[config.mk]
export PLATFORM = asap7
export DESIGN_NAME = sbox_share_feeder
export DESIGN_NICKNAME = d
export VERILOG_FILES = /design/src/rtl/sbox_share_feeder.sv
export SDC_FILE = /design/constraint.sdc
export NUM_CORES = 1
export LEC_CHECK = 0
export ABC_AREA = 1
export ABC_CLOCK_PERIOD_IN_PS = 340
export BUFFER_PORTS_ARGS = -buffer_cell BUFx2_ASAP7_75t_R
export CORE_UTILIZATION = 52
export CORNER = TC
export DETAILED_ROUTE_END_ITERATION = 12
export PLACE_DENSITY = 0.85
export SLEW_MARGIN = 20
export SYNTH_ARGS = -nofsm -noshare
export SYNTH_HDL_FRONTEND = slang
export SYNTH_SLANG_ARGS = --single-unit
[constraint.sdc]
# times in ps, capacitances in fF
create_clock -name clk -period 340 [get_ports clk]
set_input_delay 68 -clock clk [delete_from_list [all_inputs] [get_ports clk]]
set_output_delay 68 -clock clk [all_outputs]
set_load 5 [all_outputs]
[src/rtl/sbox_share_feeder.sv]
// Splits an unshared state into 2-share Boolean nibbles, one per cycle, for a 1-cycle TI S-box.
// Emits a result valid/index stream delayed one cycle so it lines up with the S-box outputs.
module sbox_share_feeder #(
  parameter int NIBBLES = 16,
  parameter int IDXW    = $clog2(NIBBLES)
) (
  input  logic                 clk,
  input  logic                 rst,
  input  logic                 start,
  input  logic [4*NIBBLES-1:0] data_in,
  input  logic [3:0]           rnd_in,
  input  logic                 rnd_valid,
  output logic                 busy,
  output logic [1:0]           ina,
  output logic [1:0]           inb,
  output logic [1:0]           inc,
  output logic [1:0]           ind,
  output logic                 sh_valid,
  output logic [IDXW-1:0]      sh_idx,
  output logic                 res_valid,
  output logic [IDXW-1:0]      res_idx,
  output logic                 done
);

  typedef enum logic [1:0] {
    S_IDLE  = 2'd0,
    S_FEED  = 2'd1,
    S_DRAIN = 2'd2
  } state_t;

  localparam logic [IDXW-1:0] LAST_IDX = IDXW'(NIBBLES - 1);

  state_t                 r_state;
  state_t                 w_state_nxt;
  logic [4*NIBBLES-1:0]   r_shift;
  logic [4*NIBBLES-1:0]   w_shift_nxt;
  logic [IDXW-1:0]        r_idx;
  logic [IDXW-1:0]        w_idx_nxt;
  logic [1:0]             w_ina_nxt;
  logic [1:0]             w_inb_nxt;
  logic [1:0]             w_inc_nxt;
  logic [1:0]             w_ind_nxt;
  logic                   w_sh_valid_nxt;
  logic [IDXW-1:0]        w_sh_idx_nxt;
  logic                   w_done_nxt;

  always_comb begin
    w_state_nxt    = r_state;
    w_shift_nxt    = r_shift;
    w_idx_nxt      = r_idx;
    w_ina_nxt      = 2'b00;
    w_inb_nxt      = 2'b00;
    w_inc_nxt      = 2'b00;
    w_ind_nxt      = 2'b00;
    w_sh_valid_nxt = 1'b0;
    w_sh_idx_nxt   = sh_idx;
    w_done_nxt     = 1'b0;
    case (r_state)
      S_IDLE: begin
        if (start) begin
          w_shift_nxt = data_in;
          w_idx_nxt   = '0;
          w_state_nxt = S_FEED;
        end
      end
      S_FEED: begin
        // Without fresh randomness nothing is emitted; the nibble waits for a mask.
        if (rnd_valid) begin
          w_ina_nxt      = {rnd_in[0], r_shift[0] ^ rnd_in[0]};
          w_inb_nxt      = {rnd_in[1], r_shift[1] ^ rnd_in[1]};
          w_inc_nxt      = {rnd_in[2], r_shift[2] ^ rnd_in[2]};
          w_ind_nxt      = {rnd_in[3], r_shift[3] ^ rnd_in[3]};
          w_sh_valid_nxt = 1'b1;
          w_sh_idx_nxt   = r_idx;
          w_shift_nxt    = r_shift >> 4;
          w_idx_nxt      = r_idx + IDXW'(1);
          if (r_idx == LAST_IDX) begin
            w_state_nxt = S_DRAIN;
          end
        end
      end
      S_DRAIN: begin
        w_done_nxt  = 1'b1;
        w_state_nxt = S_IDLE;
      end
      default: begin
        w_state_nxt = S_IDLE;
      end
    endcase
  end

  always_ff @(posedge clk) begin
    if (rst) begin
      r_state   <= S_IDLE;
      r_shift   <= '0;
      r_idx     <= '0;
      busy      <= 1'b0;
      ina       <= 2'b00;
      inb       <= 2'b00;
      inc       <= 2'b00;
      ind       <= 2'b00;
      sh_valid  <= 1'b0;
      sh_idx    <= '0;
      res_valid <= 1'b0;
      res_idx   <= '0;
      done      <= 1'b0;
    end else begin
      r_state   <= w_state_nxt;
      r_shift   <= w_shift_nxt;
      r_idx     <= w_idx_nxt;
      busy      <= (w_state_nxt != S_IDLE);
      ina       <= w_ina_nxt;
      inb       <= w_inb_nxt;
      inc       <= w_inc_nxt;
      ind       <= w_ind_nxt;
      sh_valid  <= w_sh_valid_nxt;
      sh_idx    <= w_sh_idx_nxt;
      // S-box has one register stage, so results trail the shares by exactly one cycle.
      res_valid <= sh_valid;
      res_idx   <= sh_idx;
      done      <= w_done_nxt;
    end
  end

endmodule
==> impl_metrics.ini, run 1 <==
[timing]
setup_tns_ps = 0
worst_pin_slew_ps = 165
period_needed_ps = 291
setup_violations = 0
fmax_mhz = 3440
rsz0062_at_grt = no
finClkSkew_ps = 3.66
hold_viol_final = 0
max_slew_margin_pct = 48.4
finalCritPeriodShare_pct = 85.6
finalMaxSlewViolations = 0

[clocking]
clock_sinks = 90
cts-root-buf = BUFx4
clk_pin_slew_ps = 25
cts_buffer_depth = 2
ctsHoldBuffers = 0
clk_latency_ps = 64
cts_htree_levels = 3
cts_resized = 0
postCtsSetupRepairBufs = 0
cts_made_buffers = 9
tritoncts = done

[layout]
antenna_cells = 0
area_delta_synth_final_pct = 11.1
nFillCells = 719
drive_above_1_share_pct = 20.7
nets = 738
finalInstanceArea_sq_um = 82.0
postLayoutCoreUtil_pct = 59.5

[critical_path]
crit_path_start = r_state[1]
cp_max_fo = 63
cp.arrival_ps = 342
critPathSlowestCell = DFFHQNx1
path_cells = NAND3x1 -> NAND2x2 -> BUFx10 -> OAI21x1 -> NOR2x1
rr_startpoint = r_state[1]
critPathMaxStageDelay_ps = 97
crit_required_ps = 392
end_kind = flop
start_kind = flop
path_class = flop to flop

[die]
start_util_pct = 53.6
core_sq_um = 138
dieArea_sq_um = 194
die_w_um = 13.9
rows = 43
chipHeight_um = 13.9
ioPinCount = 92

[logic_synthesis]
synth_seq_area_share_pct = 35.5
synthArstFlopShare_pct = 0
yosysWarnings = 1
synthFlopType = DFFHQNx1
synthCells = 595
synth_common_cells = OAI21x1, NOR2x1, INVx1
synthDistinctLibCells = 25
synthesis.area_sq_um = 73.9
yosys-top-cells-area = DFFHQNx1, OAI21x1, NOR2x1, INVx1, BUFx2
synth_top_area_share_pct = 35.5
ys_ff_latch = 90
synthesis.nets = 667
synth_most_common_cell = OAI21x1
yosys.area.top_type = DFFHQNx1
avgSynthCellArea_sq_um = 0.124

[detailed_routing]
wire_per_inst_um = 1.60
wl_m3_um = 584
m2Wirelength_um = 469
wl_m4_um = 96
dr.pass1.iters = 2
num_vias = 4790
drtAntennaViolNets = 0
vias_per_cell = 6.33
drt_iter0_drc = 65
drc = 0
drt_wl_total_um = 1210

[placed_design]
hpwlAfterDp_um = 880
gp_congestion = 0.543
dpl-instance-area_sq_um = 80.4
io_buffers = 91

[grt]
track_usage_pct = 8.09
grt_start_max_net_pins = 64
grt_overflow_total = 0
grt_pass1_wl_um = 2060
grt_pass1_vias = 4718

[power_and_ir_drop]
p_leak_nw = 61.9
ir_worst_vdd_mv = 3.15
total_power_mw = 0.740
cellPowerDensity_nw_per_um2 = 9020

[status]
outcome = complete, no violations

[hold_path]
hold_start = rnd_in[0]
hold_class = primary input to flop

[job]
max_cap_viol_count = 0
==> worst paths after layout <==
kind	endpoint	slack [ps]	cells after the start
max	r_shift[13]	49	5
min	ina[1]	21	2
max reg2reg	r_shift[13]	49	5
min reg2reg	res_valid	55	1
==> through the flow <==
| step | setup WS [ps] | instances | hold WS [ps] |
|---|---|---|---|
| 6_report | 49.0 | 757 | 20.6 |
| 5_1_grt | 50.7 | 757 | 15.1 |
| 4_1_cts | 58.4 | 757 | 18.1 |
| 3_5_place_dp | 60.5 | 741 | 55.2 |
| 3_3_place_gp | 66.1 | 741 | 53.9 |
| 2_1_floorplan | 114 | 595 | 53.2 |
==> where the power goes <==
group	switching (mW)	internal [mW]
clock	0.101	0.0804
combinational	0.122	0.0700
sequential	0.0196	0.347
==> logic make-up after synthesis <==
family	share of synthesized area, %
XOR/XNOR	0.869
buffers and inverters	11.4
flip-flops	35.5
AND/OR/NAND/NOR	20.8
AO/OA/AOI/OAI	31.5
==> state kept, by name, summed over array words and instances (netlist names), 2 cells and up <==
name	flops
inc	2
r_idx	4
ina	2
sh_idx	4
inb	2
r_shift	64
ind	2
r_state	2
res_idx	4
==> per-layer routing <==
metal	global-route usage, %	vias up	share of wire [%]
M1	-	2009	-
M4	2.52	57	7.9
M6	0	0	0
M7	0	-	0
M2	17.4	2534	39
M5	3.85	0	5.1
M3	15.9	190	48
==> placed cells by master (no fill, tap or decap) <==
cell type,Yosys,layout
AND3x1,10,10
AND3x4,1,1
INVx3,1,3
BUFx2,28,94
AO21x1,1,1
NOR2x1,128,128
OAI21x1,183,183
NOR2x2,1,1
BUFx3,7,4
NAND2x2,2,2
INVx1,91,90
NAND3x2,1,1
BUFx10,0,2
OA21x2,4,4
XNOR2x2,4,4
AND2x2,1,1
INVx4,1,1
BUFx4,1,9
BUFx4f,0,2
NAND3x1,3,3
NAND2x1,17,17
BUFx6f,3,7
DFFHQNx1,90,89
NOR3x2,1,1
OA211x2,1,1
DFFHQNx3,0,1
AOI21x1,11,11
==> final cells by class <==
class | count | area [sq um] | share of cell area [%]
clock inverters | 1 | 0.0729 | 0.0889
well taps | 86 | 2.51 | 3.06
clock buffers | 15 | 1.57 | 1.92
flip-flops and latches | 90 | 26.3 | 32.0
repair buffers | 103 | 8.21 | 10.0
inverters | 93 | 4.17 | 5.08
multi-input cells | 369 | 39.2 | 47.8
==> critical path, delay by kind of cell, from the launching register on <==
kind	cells	cell delay, ps
AO/OA/AOI/OAI	1	25
AND/OR/NAND/NOR	3	78
flip-flops	1	97
buffers and inverters	1	38
Note: power is estimated with default switching activity, not from simulation.
==> run 2: changes to the inputs <==
Settings changed: ABC_CLOCK_PERIOD_IN_PS 340 to 260, PLACE_DENSITY 0.85 to 0.87.
Clock period 340 ps to 260 ps, I/O delays scaled along.
==> run 2 against run 1 <==
Effect of this change:
- critical path depth rose by 1
- core utilization grew 1.4 points
- via count increased by 0.84%
- final area rose by 2.3%
- total power increased by 38%
- combinational power is 34% higher
- clock power up 57%
- wire length increased by 1.3%
- setup slack worse by 39 ps
- non-clock buffer count is 14 higher
- critical endpoint is now r_shift[28]
- largest cell class unchanged
==> impl_metrics.ini, run 2 (synthesized netlist as in run 1, its figures left out) <==
[status]
outcome = complete, no violations

[die]
dieArea_sq_um = 194
start_util_pct = 53.6
ioPinCount = 92
die_w_um = 13.9
chipHeight_um = 13.9
rows = 43
core_sq_um = 138

[clocking]
cts_made_buffers = 9
clk_latency_ps = 66
clk_pin_slew_ps = 27
cts_htree_levels = 3
ctsHoldBuffers = 0
cts_buffer_depth = 2
cts-root-buf = BUFx4
tritoncts = done
clock_sinks = 90
postCtsSetupRepairBufs = 0
cts_resized = 0

[power_and_ir_drop]
ir_worst_vdd_mv = 3.72
p_leak_nw = 64.8
cellPowerDensity_nw_per_um2 = 12200

[detailed_routing]
drc = 0
drt_wl_total_um = 1230
num_vias = 4830
wire_per_inst_um = 1.59
dr.pass1.iters = 3
drtAntennaViolNets = 0
vias_per_cell = 6.26
drt_iter0_drc = 46

[placed_design]
dpl-instance-area_sq_um = 81.6
io_buffers = 91
hpwlAfterDp_um = 932
gp_congestion = 0.533
dpl_worst_slack_ps = 14.0
place_inst = 752

[layout]
drive_above_1_share_pct = 22.3
regMostFlops = r_shift
largest_register_ffs = 64
instances_no_fill = 771
layout_commonest_cell = OAI21x1
antenna_cells = 0
layout_common_cells = OAI21x1, NOR2x1, BUFx2, INVx1, DFFHQNx1
nets = 752
finalInstanceArea_sq_um = 83.9
area_delta_synth_final_pct = 13.6

[hold_path]
min_to = inb[1]
hold_class = primary input to flop
hold_start = rnd_in[1]
hold_depth = 2

[timing]
fin_ws_ps = 9.64
fmax_mhz = 3990
worst_pin_slew_ps = 144
finalMaxSlewViolations = 0
setup_tns_ps = 0
period_needed_ps = 250
max_slew_margin_pct = 54.9
rsz0062_at_grt = no
finalCritPeriodShare_pct = 96.3
hold_viol_final = 0
finClkSkew_ps = 4.49
setup_violations = 0

[critical_path]
end_kind = flop
r2r-end = r_shift[28]
start_kind = flop
cp_max_fo = 15
cp.arrival_ps = 302
crit_required_ps = 312
path_class = flop to flop
reg2reg_depth = 6
rr_startpoint = r_state[0]
r2r_setup_slack_ps = 10

[grt]
grt_start_max_net_pins = 47
grt_pass1_wl_um = 2070
grt_pass1_vias = 4639
grt_overflow_total = 0
track_usage_pct = 8.17

[job]
max_cap_viol_count = 0
-- run 2: cell count changes in the layout (fill, tap and decap cells not counted), sizes merged --
cell,delta
INV,+1
BUF,+13
-- run 2: critical path: stages (launching register included) --
cell	delay, ps
DFFHQNx3	92
INVx3	24
NAND3x2	15
NAND2x2	34
BUFx6f	37
OAI21x1	15
NOR2x1	14
-- run 2: power breakdown --
group | total [mW] | internal (mW) | switching, mW | leakage, nW
Clock | 0.285 | 0.146 | 0.139 | 2.76
Sequential | 0.480 | 0.454 | 0.0261 | 20.4
Combinational | 0.258 | 0.0975 | 0.161 | 41.7
-- run 2: cell type report --
class	instances	area, sq um
fill	732	54.0
multi-input combinational	369	39.2
sequential	90	26.3
timing repair buffer	117	9.62
inverter	93	4.17
tap	86	2.51
clock buffer	14	1.95
clock inverter	2	0.146
-- run 2: worst max path at each step --
stage,start,endpoint,slack [ps],depth (start not counted)
after CTS,r_state[0],r_shift[28],13,6
final,r_state[0],r_shift[28],10,6
after global placement,r_state[0],r_shift[48],20,5
after detailed placement,r_state[0],r_shift[25],14,6
after floorplan,r_state[0],r_idx[1],37,7
after global routing,r_state[0],r_shift[28],2,5
-- run 2: per-layer routing --
| layer | vias up | GRT usage [%] | share of wire [%] | wire, um |
|---|---|---|---|---|
| M3 | 216 | 16.1 | 49 | 601 |
| M6 | 0 | 0 | 0 | 0 |
| M2 | 2517 | 17.2 | 37 | 452 |
| M4 | 60 | 2.87 | 9.0 | 111 |
| M5 | 0 | 3.94 | 5.2 | 64 |
| M1 | 2037 | - | - | - |
| M7 | - | 0 | 0 | 0 |
-- run 2: metrics by stage --
stage                     hold WS, ps  power (mW)  utilization, %
after floorplan                  53.2       0.714               -
after global placement           53.8       0.751            59.2
after detailed placement         54.8       0.755            59.2
after CTS                       0.345        1.03            60.7
after global routing            0.622        1.06            60.8
final                            5.76        1.02            60.8
==> run 3: changes to the inputs <==
Settings changed: RECOVER_POWER set to 25.
==> run 3 against run 2 <==
Effect of this change:
- via count barely moved
- final cell count did not move
- setup slack got worse by 0.067 ps
- sequential power barely moved
- global-route usage did not move
- clock-buffer cell count did not move
- register-to-register slack barely moved
- clock skew barely moved
- combinational power barely moved
- sequential cell count did not move
- wire length did not move
- final area barely moved
- largest cell class unchanged
- highest routed layer unchanged
==> impl_metrics.ini, run 3 (synthesized netlist as in run 1, its figures left out) <==
[status]
outcome = complete, no violations

[clocking]
clock_sinks = 90
clk_pin_slew_ps = 27
cts_buffer_depth = 2
cts_made_buffers = 9
cts_htree_levels = 3
tritoncts = done
clk_latency_ps = 66
cts_resized = 0
postCtsSetupRepairBufs = 0
ctsHoldBuffers = 0
cts-root-buf = BUFx4

[timing]
max_slew_margin_pct = 54.9
rsz0062_at_grt = no
period_needed_ps = 250
setup_tns_ps = 0
hold_viol_final = 0
finClkSkew_ps = 4.49
fmax_mhz = 3990
finalCritPeriodShare_pct = 96.3
setup_violations = 0
worst_pin_slew_ps = 144
finalMaxSlewViolations = 0

[grt]
grt_start_max_net_pins = 47
grt_pass1_wl_um = 2070
track_usage_pct = 8.17
grt_pass1_vias = 4639
grt_overflow_total = 0

[critical_path]
start_kind = flop
cp_top_family = flip-flops
crit_path_start = r_state[0]
cp_max_fo = 15
rr_startpoint = r_state[0]
cp.arrival_ps = 302
critPathSlowestCell = DFFHQNx3
path_class = flop to flop
crit_required_ps = 312
critPathMaxStageDelay_ps = 92
critPathBufInv = 2
end_kind = flop
path_cells = INVx3 -> NAND3x2 -> NAND2x2 -> BUFx6f -> OAI21x1 -> NOR2x1

[detailed_routing]
drt_wl_total_um = 1230
drtAntennaViolNets = 0
vias_per_cell = 6.26
num_vias = 4828
wl_m4_um = 111
wire_per_inst_um = 1.59
wl_m3_um = 601
dr.pass1.iters = 3
m2Wirelength_um = 452
drt_iter0_drc = 46
drc = 0

[layout]
layout_commonest_cell = OAI21x1
layout_common_cells = OAI21x1, NOR2x1, BUFx2, INVx1, DFFHQNx1
finalInstanceArea_sq_um = 83.9
instances_no_fill = 771
largest_register_ffs = 64
drive_above_1_share_pct = 22.3
antenna_cells = 0
area_delta_synth_final_pct = 13.6
nets = 752
regMostFlops = r_shift
nFillCells = 728

[power_and_ir_drop]
p_leak_nw = 64.7
ir_worst_vdd_mv = 3.72
cellPowerDensity_nw_per_um2 = 12200

[placed_design]
hpwlAfterDp_um = 932
dpl-instance-area_sq_um = 81.6
io_buffers = 91
gp_congestion = 0.533
place_inst = 752

[hold_path]
hold_class = primary input to flop
hold_start = rnd_in[1]

[die]
die_w_um = 13.9
ioPinCount = 92
core_sq_um = 138
dieArea_sq_um = 194
chipHeight_um = 13.9
rows = 43
start_util_pct = 53.6

[job]
max_cap_viol_count = 0
## run 3: area by class of cell
cell class                      count  area [sq um]  share of cell area (%)
Clock buffer                       14          1.95                    2.33
Clock inverter                      2         0.146                   0.174
Inverter                           93          4.17                    4.97
Multi-Input combinational cell    369          39.2                    46.8
Sequential cell                    90          26.3                    31.3
Tap cell                           86          2.51                    2.99
Timing Repair Buffer              117          9.59                    11.4
## run 3: final timing paths
path / end / slack [ps] / cells past startpoint
worst max-delay path: r_shift[28] / 10 / 6
worst min-delay path: inb[1] / 6 / 2
worst max register to register: r_shift[28] / 10 / 6
worst min register to register: res_valid / 54 / 1
## run 3: metal layers
layer | global-route usage [%] | vias up | part of all wire (%)
M1 | - | 2037 | -
M2 | 17.2 | 2515 | 37
M3 | 16.1 | 216 | 49
M4 | 2.87 | 60 | 9.0
M5 | 3.94 | 0 | 5.2
M6 | 0 | 0 | 0
M7 | 0 | - | 0
## run 3: worst reg2reg max path: cells and delay by family, from the launching register on
family,cells,stage delay [ps]
buf+inv,2,64
flops,1,92
simple gates,3,64
compound gates,1,18
## run 3: power by group
group	internal (mW)	switching [mW]	leakage, nW
logic	0.0974	0.161	41.5
registers	0.454	0.0261	20.4
clock network	0.146	0.139	2.76
total	0.698	0.326	64.7
## run 3: through the flow
stage	worst slack [ps]	util (%)	total power [mW]	hold slack, ps
6_report	9.57	60.8	1.02	5.77
2_1_floorplan	37.2	-	0.714	53.2
4_1_cts	13.4	60.7	1.03	0.345
3_3_place_gp	20.0	59.2	0.751	53.8
3_5_place_dp	14.0	59.2	0.755	54.8
5_1_grt	1.55	60.8	1.06	0.622
